==> config.mk <==
export PLATFORM = asap7
export DESIGN_NAME = temp_scan_ctrl
export DESIGN_NICKNAME = d
export VERILOG_FILES = /design/src/rtl/temp_scan_ctrl.sv
export SDC_FILE = /design/constraint.sdc
export NUM_CORES = 1
export LEC_CHECK = 0
export BUFFER_PORTS_ARGS = -buffer_cell BUFx2_ASAP7_75t_R
export CORE_ASPECT_RATIO = 0.6
export CORE_UTILIZATION = 59
export CORNER = WC
export DETAILED_ROUTE_END_ITERATION = 8
export PLACE_DENSITY = 0.91
export SLEW_MARGIN = 15
export SYNTH_ARGS = -nofsm -noshare
export SYNTH_HDL_FRONTEND = slang
export SYNTH_SLANG_ARGS = --single-unit
export TNS_END_PERCENT = 5
==> constraint.sdc <==
# times in ps, capacitances in fF
create_clock -name clk -period 580 [get_ports clk]
set_input_delay 29 -clock clk [delete_from_list [all_inputs] [get_ports clk]]
set_output_delay 29 -clock clk [all_outputs]
set_load 0.5 [all_outputs]
==> src/rtl/temp_scan_ctrl.sv <==
// Round-robin scheduler sharing one temp_analyzer across NUM_CH sensor channels,
// with per-channel debounce, worst-case state and a sticky fault interrupt.
module temp_scan_ctrl #(
    parameter int NUM_CH      = 4,
    parameter int SCAN_PERIOD = 1000,
    parameter int DEBOUNCE    = 3
) (
    input  logic                  clk,
    input  logic                  rst,
    input  logic                  enable,
    input  logic [8*NUM_CH-1:0]   ch_temp,
    output logic [7:0]            ana_temp_data,
    input  logic [1:0]            ana_temp_state,
    output logic [2*NUM_CH-1:0]   ch_state,
    output logic [1:0]            max_state,
    output logic                  scan_done,
    output logic                  fault_irq,
    input  logic                  irq_clr
);
    localparam int IW = (NUM_CH > 1) ? $clog2(NUM_CH) : 1;
    localparam int PW = $clog2(SCAN_PERIOD);
    localparam logic [1:0] ST_FAULT = 2'b11;

    typedef enum logic [2:0] {S_IDLE, S_WAIT, S_DRIVE, S_CAPTURE, S_DONE} state_t;

    state_t          state_q, state_d;
    logic [IW-1:0]   idx_q, idx_d;
    logic [PW-1:0]   period_q, period_d;
    logic [7:0]      data_q, data_d;
    logic            irq_q, irq_d;
    logic [1:0]      st_q   [NUM_CH];
    logic [1:0]      st_d   [NUM_CH];
    logic [1:0]      cand_q [NUM_CH];
    logic [1:0]      cand_d [NUM_CH];
    logic [3:0]      cnt_q  [NUM_CH];
    logic [3:0]      cnt_d  [NUM_CH];
    logic [7:0]      temp_arr [NUM_CH];

    logic            last_ch;
    logic            period_end;
    logic            fault_commit;
    logic [1:0]      s, com, cd;
    logic [3:0]      ct_inc;

    for (genvar k = 0; k < NUM_CH; k++) begin : g_ch
        assign temp_arr[k]          = ch_temp[8*k +: 8];
        assign ch_state[2*k +: 2]   = st_q[k];
    end

    assign last_ch    = (idx_q == IW'(NUM_CH - 1));
    assign period_end = (period_q == PW'(SCAN_PERIOD - 1));

    always_ff @(posedge clk or posedge rst) begin
        if (rst) state_q <= S_IDLE;
        else     state_q <= state_d;
    end

    // DONE can go straight to DRIVE when the period is exactly one scan long.
    always_comb begin
        state_d = state_q;
        case (state_q)
            S_IDLE:    if (enable) state_d = S_DRIVE;
            S_DRIVE:   state_d = S_CAPTURE;
            S_CAPTURE: state_d = last_ch ? S_DONE : S_DRIVE;
            S_DONE: begin
                if (!enable)         state_d = S_IDLE;
                else if (period_end) state_d = S_DRIVE;
                else                 state_d = S_WAIT;
            end
            S_WAIT: begin
                if (!enable)         state_d = S_IDLE;
                else if (period_end) state_d = S_DRIVE;
            end
            default:   state_d = S_IDLE;
        endcase
    end

    always_comb begin
        scan_done = (state_q == S_DONE);
        max_state = 2'b00;
        for (int k = 0; k < NUM_CH; k++) begin
            if (st_q[k] > max_state) max_state = st_q[k];
        end
    end

    always_comb begin
        idx_d = idx_q;
        if (state_q == S_CAPTURE) idx_d = last_ch ? '0 : idx_q + 1'b1;

        if (state_d == S_IDLE || (state_d == S_DRIVE && state_q != S_CAPTURE))
            period_d = '0;
        else
            period_d = period_end ? '0 : period_q + 1'b1;

        data_d = data_q;
        if (state_d == S_DRIVE) data_d = temp_arr[idx_d];
    end

    always_comb begin
        s      = ana_temp_state;
        com    = st_q[idx_q];
        cd     = cand_q[idx_q];
        ct_inc = cnt_q[idx_q] + 4'd1;
        fault_commit = 1'b0;
        for (int k = 0; k < NUM_CH; k++) begin
            st_d[k]   = st_q[k];
            cand_d[k] = cand_q[k];
            cnt_d[k]  = cnt_q[k];
        end
        if (state_q == S_CAPTURE) begin
            if (s == ST_FAULT && com != ST_FAULT) begin
                st_d[idx_q]  = ST_FAULT;
                cnt_d[idx_q] = 4'd0;
                fault_commit = 1'b1;
            end else if (s == com) begin
                cnt_d[idx_q]  = 4'd0;
                cand_d[idx_q] = s;
            end else if (s == cd) begin
                if (ct_inc == 4'(DEBOUNCE)) begin
                    st_d[idx_q]  = s;
                    cnt_d[idx_q] = 4'd0;
                end else begin
                    cnt_d[idx_q] = ct_inc;
                end
            end else begin
                cand_d[idx_q] = s;
                if (DEBOUNCE == 1) begin
                    st_d[idx_q]  = s;
                    cnt_d[idx_q] = 4'd0;
                end else begin
                    cnt_d[idx_q] = 4'd1;
                end
            end
        end
        // A new FAULT commit wins over a simultaneous clear.
        irq_d = fault_commit ? 1'b1 : (irq_clr ? 1'b0 : irq_q);
    end

    always_ff @(posedge clk or posedge rst) begin
        if (rst) begin
            idx_q    <= '0;
            period_q <= '0;
            data_q   <= '0;
            irq_q    <= 1'b0;
            for (int k = 0; k < NUM_CH; k++) begin
                st_q[k]   <= 2'b00;
                cand_q[k] <= 2'b00;
                cnt_q[k]  <= 4'd0;
            end
        end else begin
            idx_q    <= idx_d;
            period_q <= period_d;
            data_q   <= data_d;
            irq_q    <= irq_d;
            for (int k = 0; k < NUM_CH; k++) begin
                st_q[k]   <= st_d[k];
                cand_q[k] <= cand_d[k];
                cnt_q[k]  <= cnt_d[k];
            end
        end
    end

    assign ana_temp_data = data_q;
    assign fault_irq     = irq_q;
endmodule

==> After elaboration in Yosys (flattened, before gate mapping) <==
Index checks and enable logic that the tools add are counted.
{ "word_totals": {"output_inout_bits": 20, "inputBits": 38, "word_cells": 110, "reg_bits": 56} }
{ "classes": {"eq_ne": 15, "mux": 48, "n_lt_le_gt_ge": 7, "n_reduce_logical": 11, "n_addsub": 3, "bitwise_logic": 9} }
{ "ops": {"columns": ["operator", "count"], "rows": [
  ["2-to-1 mux 16 bit", 4],
  ["2-to-1 mux 8 bit", 8],
  ["2-to-1 mux 2 bit", 13],
  ["2-to-1 mux 10 bit", 2],
  ["bitwise AND 16 bit", 1],
  ["binary-select mux 8 bit (select 2 bit)", 1],
  ["bitwise mux 16 bit", 1],
  ["bitwise mux 8 bit", 2],
  ["NOT 16 bit", 1],
  ["case mux 3 bit (5 select lines)", 1],
  ["bitwise AND 12 bit", 1],
  ["2-to-1 mux 3 bit", 4],
  ["2-to-1 mux 4 bit", 3],
  ["NOT 12 bit", 1],
  ["adder 10 x 1 -> 10 bit (second input constant)", 1],
  ["== test 10 bit (second input constant)", 1],
  ["== test 3 x 2 -> 1 bit (second input constant)", 3],
  ["binary-select mux 2 bit (select 2 bit)", 2],
  ["binary-select mux 4 bit (select 2 bit)", 1],
  ["demux 4 bit (select 2 bit)", 1],
  ["bitwise OR 8 bit", 1],
  ["greater-or-equal comparator 3 bit (second input constant)", 2],
  ["> comparator 2 bit", 3],
  ["logical NOT 3 bit", 2],
  ["21 further kinds", 33]
]} }

==> Logic depth before layout (Yosys ltp) <==
Gate-level depths: netlist (run 1).
{ "depth": {"depth_word": 11, "ltp_mapped": 10, "depth_no_buf": 7} }

==> Worst setup path before layout (run 1) <==
Ideal clock, no wire load.
{ "synth_path": {"kind": "flip-flop to flip-flop", "from": "register period_q[0]", "to": "register data_q[1] (netlist: ana_temp_data[1])", "period_less_slack_ps": 551.0, "path_stages_with_launch": 8, "setup_ps": 34.0, "t_arrival_ps": 517.0, "path_slack_ps": 29.0, "required_ps": 546.0, "n_path_buf": 1, "path_cell_list": "DFFASRHQNx1 > OR3x1 > OR4x1 > OR4x1 > MAJx2 > OAI22x1 > BUFx6f > OA21x2"} }
{ "synth_between": {"elab_chain_cells": 5, "word_cells_on_any_way": 7, "classes_between": "eq/ne (2); mux (5)"} }
{ "synth_rtl": {"columns": ["item", "line", "source"], "rows": [
  ["from (decl)", "28", "logic [PW-1:0] period_q, period_d;"],
  ["from (signal assigned)", "152", "period_q <= period_d;"],
  ["== test 10 bit *", "51", "assign period_end = (period_q == PW'(SCAN_PERIOD - 1));"],
  ["2-to-1 mux 3 bit / 2-to-1 mux 2 bit (equally long branches)", "72, 67", null],
  ["2-to-1 mux 3 bit / 2-to-1 mux 2 bit (equally long branches)", "71, 66", null],
  ["case mux 3 bit (5 select lines) *", "61", "case (state_q)"],
  ["== test 3 x 2 -> 1 bit *", "96", "if (state_d == S_DRIVE) data_d = temp_arr[idx_d];"],
  ["to (signal assigned)", "153", "data_q <= data_d;"],
  ["to (decl)", "29", "logic [7:0] data_q, data_d;"]
]} }
Mark *: on every way between the ends. The rest lies on a longest branch, timed or not.
A chain may end at the register's enable or synchronous reset.

==> Worst setup path after layout (run 1) <==
{ "layout_path": {"from": "register idx_q[1]", "to": "register st_q, in the netlist ch_state[0]"} }
{ "layout_between": {"elab_chain_cells": 10, "word_cells_on_any_way": 31, "classes_between": "add/sub (1); order compare (2); eq/ne (5); mux (16); bitwise (2); reduce/logical (5)"} }
{ "layout_rtl": {"columns": ["item", "line", "source"], "rows": [
  ["from (decl)", "27", "logic [IW-1:0] idx_q, idx_d;"],
  ["from (signal assigned)", "151", "idx_q <= idx_d;"],
  ["NOT 2 -> 3 bit (not written as such) *", null, null],
  ["parallel branches: the longest is 9 deep, another holds adder 4 x 1 -> 4 bit", null, null],
  ["to (signal, indexed assignment)", "156", "st_q[k] <= st_d[k];"],
  ["to (decl)", "31", "logic [1:0] st_q [NUM_CH];"]
]} }
Every way passes the cells marked *. The select of a mux whose other input is x is not followed.

==> results of run 1 <==
area by class of cell:
| cell class | instances | area [um^2] |
|---|---|---|
| fillers | 448 | 26.59 |
| repair buffers | 74 | 5.642 |
| multi-input cells | 292 | 31.43 |
| flip-flops and latches | 56 | 21.23 |
| clock inverters | 1 | 0.07290 |
| clock buffers | 7 | 0.7873 |
| inverters | 52 | 2.333 |
| tie cells | 56 | 2.449 |
| well taps | 54 | 1.575 |
power by group through the flow:
stage / combinational (mW) / sequential, mW / clock, mW
after floorplan: 0.403 / 0.172 / 0
after global placement: 0.452 / 0.176 / 0
after detailed placement: 0.461 / 0.177 / 0
after CTS: 0.464 / 0.175 / 0.0477
after global routing: 0.486 / 0.177 / 0.0502
final: 0.467 / 0.175 / 0.0478
per-layer routing:
metal	up-vias	track usage, %
M3	371	20.23
M7	-	0
M6	0	0
M4	33	4.663
M1	1646	-
M5	0	2.755
M2	2355	23.96
worst paths after layout:
check / startpoint / endpoint
worst min-delay path: enable / state_q[1]
min in group asynchronous: rst / state_q[1]
worst max register to register: idx_q[1] / ch_state[0]
worst max-delay path: idx_q[1] / ch_state[0]
worst min register to register: cnt_q[2] / cnt_q[2]
max in group asynchronous: rst / state_q[0]
state kept, by name (all words and copies together) (netlist names):
register       count
period_q          10
ch_state           8
fault_irq          1
cnt_q             16
ana_temp_data      8
cand_q             8
idx_q              2
state_q            3
stage by stage:
step	hold WS [ps]	std cells	util (%)	setup slack, ps	instance area [um^2]
floorplan	18.64	480	-	29.00	59.36
global placement	43.66	579	69.78	26.93	64.28
detailed placement	44.94	579	69.78	12.24	64.28
CTS	4.646	592	71.11	11.24	65.51
global route	3.080	592	71.13	5.238	65.52
finish	5.100	592	71.13	15.85	65.52
synthesized netlist by cell type, drive strengths merged (5+ instances only):
cell type | instances | area share (%)
NOR3 | 5 | 1.4
OR3 | 17 | 2.6
NAND2 | 53 | 8.1
AND4 | 6 | 1.1
AO211 | 8 | 3.3
OR4 | 14 | 2.5
OA211 | 31 | 6.3
AND3 | 18 | 2.8
AO21 | 18 | 2.8
AND2 | 16 | 2.5
NOR2 | 10 | 1.5
OA21 | 41 | 7.3
BUF | 24 | 3.4
DFFASRHQN | 56 | 37
OR2 | 7 | 1.1
INV | 52 | 4.1
OAI21 | 17 | 3.5
tightest hold or removal path, stage by stage:
cell	delay (ps)
BUFx2	23
BUFx2	35
AO21x1	35
cells by family (layout without fill, tap and decap cells):
logic type                 count (synthesis)  count (layout)
AOI/OAI and AO/OA                        136             136
DFF                                       56              56
and+or+nand+nor                          146             146
buffers and inverters                     76             134
xor gates and xnor gates                   8               8
adders and majority gates                  2               2
other                                      1              56
repair_timing:
action                                  in CTS  in global routing
hold buffers                                 5                  0
gates resized for setup                      0                  1
setup buffers                                0                  0
hold endpoints to repair                    22                  0
endpoints found under the setup margin       0                  8
==> flow_summary.json, run 1 <==
{
  "slew_headroom_pct": 24.49,
  "highest_layer": "M5",
  "power.total_mw": 0.6900,
  "grt_max_degree": 37,
  "drt_iter0_drc": 111,
  "max_stage_delay_ps": 100,
  "htreeDepth": 2,
  "yosysWarnings": 1,
  "crit_fanout": 30,
  "finalSetupViolCount": 0,
  "ys_seq_area_share_pct": 37.28,
  "end_kind": "register",
  "synth_flop_cell": "DFFASRHQNx1",
  "initial_core_util_pct": 61.82,
  "path_cells": "BUFx6f > AND2x2 > AOI211x1 > OR3x1 > AO22x2 > BUFx2 > AND2x2 > AND4x1 > OA21x2",
  "grt-ovfl-total": 0,
  "dieArea_um2": 141.1,
  "r2r_cells": 9,
  "ys_types": 35,
  "holdPathStages": 3,
  "track_usage_pct": 10.55,
  "cts_buffers": 5,
  "final_hold_viol_count": 0,
  "synth_xor_area_share_pct": 2.253,
  "syn_area_um2": 56.95,
  "crit_path_start_kind": "register",
  "path_class": "register to register",
  "maxCapViolations": 0,
  "ir_worst_vdd_v": 0.003581,
  "layout_common_cells": "BUFx2 (70), DFFASRHQNx1 (56), TIEHIx1 (56), NAND2x1 (53), INVx1 (50)",
  "cp_top_family": "simple AND/OR/NAND/NOR gates",
  "max_freq_mhz": 1773,
  "yosys.area_share.adder_pct": 0.4608,
  "worstPathArrival_ps": 625,
  "fin_setup_tns_ps": 0,
  "slew_violations": 0,
  "routed_wl_um": 1182,
  "vias": 4405,
  "synthCells": 425,
  "cp.depth": 9,
  "die_w_um": 14.68,
  "critPathBufInv": 2,
  "grt_pass1_wl_um": 1903,
  "m2_length_um": 410,
  "critical-path-slowest-cell": "DFFASRHQNx1",
  "ys_ff_latch": 56,
  "p_sw_share_pct": 43.33,
  "async_reset_ff_share_pct": 100.0,
  "rows": 27,
  "final_common_cell": "BUFx2",
  "first_pass_iters": 4,
  "diodes": 0,
  "ctsRootBufferMaster": "BUFx4",
  "synth_area_per_cell_um2": 0.1340,
  "min_period_ps": 564.1,
  "critPathRequiredTime_ps": 641,
  "internal_power_mw": 0.3905,
  "synth_comb_area_leader": "compound AO/OA/AOI/OAI gates",
  "die_y_um": 9.610,
  "syn_to_final_growth_pct": 15.05,
  "ant_nets": 0,
  "cts.clk_slew.worst_paths_ps": 47,
  "hold_class": "primary input to register",
  "p_leak_nw": 591.4,
  "post-route-drc-count": 0,
  "powerDensity_nw_per_um2": 10530,
  "p_seq_share_pct": 25.3,
  "tightest_slew_ps": 241.6,
  "clk_latency_ps": 87,
  "vias_per_cell": 7.441,
  "min_period_over_period_pct": 97.27,
  "ff2ff_setup_slack_ps": 16,
  "place.gp.congestion": 0.5638,
  "port_buffers": 57,
  "combPwrFrac_pct": 67.7,
  "rsz0062_at_grt": "false",
  "clk_path_buf_depth": 2,
  "drive_above_1_share_pct": 37.55,
  "synthSimpleGateAreaFrac_pct": 23.58,
  "critical_path.most_common_cell": "AND2x2",
  "ios": 58,
  "fin_nets": 575,
  "dr_wl_m3_um": 539,
  "grt_pass1_vias": 4083,
  "netSwitchingPower_mw": 0.2990,
  "p_clk_share_pct": 6.9,
  "place_hpwl_um": 919.1,
  "status": "finished, final reports clean",
  "core_area_um2": 92.12,
  "cts.sinks": 56,
  "cts_tree": "done",
  "avgRoutedWirePerCell_um": 1.997,
  "synth_compound_area_share_pct": 28.88,
  "wl_m4_um": 195,
  "skew_ps": 7.386
}
Power figures use the tool's default switching activity.
==> run 2, diff against run 1 <==
BUFFER_PORTS_ARGS = -buffer_cell BUFx3_ASAP7_75t_R   (was -buffer_cell BUFx2_ASAP7_75t_R)
RECOVER_POWER = 50   (was default)
==> run 2 against run 1 <==
Effect of this change:
- the flow now finishes with violations (max-slew violations)
- setup slack worse by 3.4 ps
- sequential power hardly changed
- die area stayed put
- sequential cell count stayed put
- critical path type unchanged
==> flow_summary.json, run 2 (synthesis gave the netlist of run 1 again) <==
{
  "status": "complete, but fails checks",
  "violations": "max-slew violations",
  "p_sw_share_pct": 43.17,
  "powerDensity_nw_per_um2": 10480,
  "finalSetupViolCount": 0,
  "combPwrFrac_pct": 67.9,
  "p_leak_nw": 612.7,
  "place_hpwl_um": 918.5,
  "routed_wl_um": 1187,
  "max_freq_mhz": 1762,
  "avgRoutedWirePerCell_um": 2.012,
  "ir_worst_vdd_v": 0.003688,
  "worstPathArrival_ps": 629,
  "fin_ws_ps": 12.43,
  "cts.clk_slew.worst_paths_ps": 45,
  "slew_violations": 38,
  "hold_class": "primary input to register",
  "rsz0062_at_grt": "true",
  "layout_common_cells": "DFFASRHQNx1 (56), TIEHIx1 (56), BUFx3 (54), NAND2x1 (52), INVx1 (50)",
  "crit_path_start_kind": "register",
  "top_regs": "cnt_q: 16 flops, period_q: 10 flops",
  "critPathRequiredTime_ps": 641,
  "largest_reg_flops": 16,
  "cts.sinks": 56,
  "fin_nets": 573,
  "grt_pass1_wl_um": 1925,
  "p_clk_share_pct": 6.8,
  "min_period_over_period_pct": 97.86,
  "maxCapViolations": 0,
  "min_period_ps": 567.6,
  "seqCellArea_um2": 21.23,
  "skew_ps": 6.527,
  "dieArea_um2": 141.1,
  "drt_iter0_drc": 137,
  "end_kind": "register",
  "place.gp.congestion": 0.5442,
  "drive_above_1_share_pct": 37.50,
  "tightest_slew_ps": 494.1,
  "slew_headroom_pct": -54.42,
  "netSwitchingPower_mw": 0.2989,
  "track_usage_pct": 10.69,
  "clk_path_buf_depth": 2,
  "ctsRootBufferMaster": "BUFx4",
  "top_register": "cnt_q",
  "diodes": 0,
  "post-route-drc-count": 0,
  "path_class": "register to register",
  "fin_setup_tns_ps": 0,
  "htreeDepth": 2,
  "multiInputGateArea_um2": 31.49,
  "grt_pass1_vias": 4016,
  "ios": 58,
  "m2_length_um": 425,
  "cts_buffers": 5,
  "p_seq_share_pct": 25.3,
  "clk_latency_ps": 87,
  "die_w_um": 14.68,
  "internal_power_mw": 0.3930,
  "core_area_um2": 92.12,
  "initial_core_util_pct": 61.82,
  "nFillCells": 443,
  "wl_m4_um": 195,
  "rows": 27,
  "cts_tree": "done",
  "vias_per_cell": 7.463,
  "port_buffers": 57,
  "syn_to_final_growth_pct": 16.05,
  "dr_wl_m3_um": 536,
  "die_y_um": 9.610,
  "crit_fanout": 15,
  "first_pass_iters": 3,
  "vias": 4403,
  "grt-ovfl-total": 0,
  "final_hold_viol_count": 0,
  "ant_nets": 0,
  "grt_max_degree": 38,
  "dpl_worst_slack_ps": 15.78
}
## run 2: changes by cell type in the layout (fill, tap and decap cells not counted)
| cell | delta |
|---|---|
| BUFx2 | -53 |
| NAND2x2 | +1 |
| BUFx3 | +52 |
| BUFx5 | +1 |
| NAND2x1 | -1 |
| BUFx6f | -2 |
## run 2: per-layer routing
metal	part of all wire (%)	global-route usage (%)	vias to the layer above
M7	0	0	-
M6	0	0	0
M5	2.4	2.136	2
M4	16	4.834	39
M3	45	19.48	372
M2	36	25.92	2348
M1	-	-	1642
## run 2: critical path, cell delays in order (launching register included)
cell and delay (ps):
DFFASRHQNx1 106, BUFx2 70, OA211x2 92, OR4x1 67, NOR3x1 31, AO21x1 60, AND3x1 68, OA21x2 42
## run 2: final cells by class
cell class,instances,share of cell area (%)
tap,54,2.383
tie,56,3.706
clock buffer,7,1.191
multi-input combinational,292,47.65
inverter,52,3.530
sequential,56,32.12
clock inverter,1,0.1103
timing repair buffer,72,9.310
## run 2: path summary, 6_finish.rpt
check                                  startpoint                to  slack [ps]  depth (start not counted)
worst min register to register           cnt_q[9]          cnt_q[9]         102                          2
worst min-delay path            ana_temp_state[1]         cand_q[7]          12                          3
max in group asynchronous                     rst       ch_state[4]         237                          4
worst max-delay path                     idx_q[0]          cnt_q[5]          12                          7
min in group asynchronous                     rst  ana_temp_data[6]          98                          3
worst max register to register           idx_q[0]          cnt_q[5]          12                          7
## run 2: stage by stage
step	cell area, um^2	std cells	utilization (%)	hold slack [ps]	total power [mW]
2_1_floorplan	59.36	480	-	18.64	0.5750
3_3_place_gp	64.79	576	70.34	41.17	0.6306
3_5_place_dp	64.79	576	70.34	41.71	0.6406
4_1_cts	66.09	590	71.75	11.16	0.6885
5_1_grt	66.09	590	71.75	11.26	0.7174
6_report	66.09	590	71.75	11.64	0.6925
## run 2: power by group through the flow
stage / combinational [mW] / clock (mW) / sequential (mW)
after CTS: 0.466 / 0.0476 / 0.175
after global routing: 0.489 / 0.0502 / 0.178
after global placement: 0.454 / 0 / 0.177
after floorplan: 0.403 / 0 / 0.172
after detailed placement: 0.463 / 0 / 0.177
final: 0.470 / 0.0473 / 0.175
## run 2: repair_timing
action,in CTS,in global routing
resized for setup,0,3
hold buffers,6,0
endpoints found under the setup margin,0,17
endpoints found under the hold margin,18,0
setup buffers,0,0
==> run 3, diff against run 2 <==
clock period = 570 ps   (was 580 ps; I/O delays follow)
==> run 3 against run 2 <==
Effect of this change:
- the flow still finishes with violations (max-slew violations)
- non-clock buffer count increased by 5
- worst hold slack got worse by 4.8 ps
- critical path depth rose by 2
- core utilization grew 0.30 points
- sequential power is essentially flat
- die area stayed put
- count of clock-buffer cells in the layout decreased by 1
- fmax increased by 3.9%
- setup slack improved by 11 ps
- global-route usage decreased by 0.41 points
- combinational power grew 2%
- final cell count rose by 0.85%
==> flow_summary.json, run 3 (synthesis gave the netlist of run 1 again) <==
{
  "die_w_um": 14.68,
  "p_clk_share_pct": 6.5,
  "nFillCells": 455,
  "powerDensity_nw_per_um2": 10600,
  "crit_fanout": 20,
  "end_kind": "register",
  "layout_common_cells": "DFFASRHQNx1 (56), TIEHIx1 (56), NAND2x1 (52), INVx1 (50), BUFx3 (49)",
  "track_usage_pct": 10.28,
  "drt_iter0_drc": 85,
  "skew_ps": 7.078,
  "min_period_over_period_pct": 95.83,
  "initial_core_util_pct": 61.82,
  "path_class": "register to register",
  "core_area_um2": 92.12,
  "fin_setup_tns_ps": 0,
  "max_freq_mhz": 1831,
  "first_pass_iters": 4,
  "htreeDepth": 2,
  "top_register": "cnt_q",
  "seqCellArea_um2": 21.23,
  "place.gp.congestion": 0.5745,
  "p_leak_nw": 615.1,
  "final_hold_viol_count": 0,
  "critPathRequiredTime_ps": 656,
  "dieArea_um2": 141.1,
  "slew_violations": 33,
  "m2_length_um": 409,
  "violations": "max-slew violations",
  "ctsRootBufferMaster": "BUFx4",
  "wl_m4_um": 204,
  "grt_pass1_wl_um": 1846,
  "cts_buffers": 5,
  "vias_per_cell": 7.397,
  "avgRoutedWirePerCell_um": 1.941,
  "min_period_ps": 546.2,
  "clk_latency_ps": 89,
  "routed_wl_um": 1155,
  "internal_power_mw": 0.3986,
  "highest_layer": "M6",
  "dr_wl_m3_um": 513,
  "grt_pass1_vias": 3921,
  "netSwitchingPower_mw": 0.3045,
  "whs_ps": 6.883,
  "die_y_um": 9.610,
  "slew_headroom_pct": -35.09,
  "ios": 58,
  "largest_reg_flops": 16,
  "status": "complete, but fails checks",
  "hold_class": "primary input to register",
  "post-route-drc-count": 0,
  "fin_nets": 578,
  "rows": 27,
  "top_regs": "cnt_q: 16 flops, period_q: 10 flops",
  "grt_max_degree": 34,
  "cts.sinks": 56,
  "place_hpwl_um": 894.6,
  "worstPathArrival_ps": 633,
  "crit_path_start_kind": "register",
  "maxCapViolations": 0,
  "grt-ovfl-total": 0,
  "p_sw_share_pct": 43.27,
  "vias": 4401,
  "combPwrFrac_pct": 68.3,
  "finalSetupViolCount": 0,
  "clk_path_buf_depth": 2,
  "ir_worst_vdd_v": 0.004089,
  "ant_nets": 0,
  "diodes": 0,
  "port_buffers": 57,
  "drive_above_1_share_pct": 38.08,
  "cts_tree": "done",
  "cts.clk_slew.worst_paths_ps": 49,
  "syn_to_final_growth_pct": 16.54,
  "p_seq_share_pct": 25.2,
  "tightest_slew_ps": 432.3,
  "cts_setup_buffers": 0,
  "multiInputGateArea_um2": 31.49,
  "rsz0062_at_grt": "false"
}
==> run 3: changes by cell type in the layout (fill, tap and decap cells not counted), sizes merged <==
cell	change
INV	+1
BUF	+4
==> run 3: layout make-up <==
class,instances,area share [%]
multi-input combinational,292,47.45
sequential,56,31.99
timing repair buffer,77,9.820
tie,56,3.691
inverter,52,3.515
tap,54,2.373
clock buffer,6,0.8787
clock inverter,2,0.2856
==> run 3: worst max-delay path, cell delays in order, from the launching register on <==
cell	delay [ps]
DFFASRHQNx1	95
BUFx6f	47
BUFx2	59
NAND2x1	19
OA211x2	55
AO21x1	51
OR3x1	65
OA21x2	58
OR4x1	62
OA21x2	29
==> run 3: through the flow <==
| stage | cells | utilization (%) | worst slack (ps) | area, um^2 | total power, mW |
|---|---|---|---|---|---|
| finish | 595 | 72.05 | 23.76 | 66.37 | 0.7037 |
| global placement | 581 | 70.83 | 31.93 | 65.25 | 0.6473 |
| CTS | 595 | 72.14 | 16.08 | 66.46 | 0.7016 |
| detailed placement | 581 | 70.83 | 23.16 | 65.25 | 0.6567 |
| floorplan | 480 | - | 19.00 | 59.36 | 0.5850 |
| global route | 595 | 72.05 | 7.853 | 66.37 | 0.7292 |
==> run 3: power by group through the flow <==
stage | Combinational (mW) | Sequential [mW] | Clock [mW]
final | 0.481 | 0.177 | 0.0459
after global routing | 0.501 | 0.180 | 0.0481
after CTS | 0.479 | 0.177 | 0.0456
after detailed placement | 0.477 | 0.180 | 0
after global placement | 0.469 | 0.178 | 0
after floorplan | 0.410 | 0.175 | 0
==> run 3: timing repair <==
| action | in CTS | in global routing |
|---|---|---|
| hold endpoints to repair | 33 | 0 |
| hold buffers | 6 | 0 |
| gates resized for setup | 0 | 3 |
| endpoints found under the setup margin | 0 | 16 |
==> run 3: per-layer routing <==
layer / up-vias / global-route usage, %
M6: 0 / 0
M4: 36 / 3.952
M1: 1652 / -
M2: 2329 / 25.51
M7: - / 0
M3: 382 / 18.59
M5: 2 / 2.322
==> run 3: worst paths after layout <==
check                      slack (ps)              start  depth (start not counted)     endpoint
max                                24           idx_q[1]                          9  ch_state[1]
min                                 7  ana_temp_state[1]                          3    cand_q[5]
max reg2reg                        24           idx_q[1]                          9  ch_state[1]
min reg2reg                       102          cnt_q[13]                          2    cnt_q[13]
max in group asynchronous         256                rst                          4     cnt_q[0]
min in group asynchronous          75                rst                          3   state_q[0]
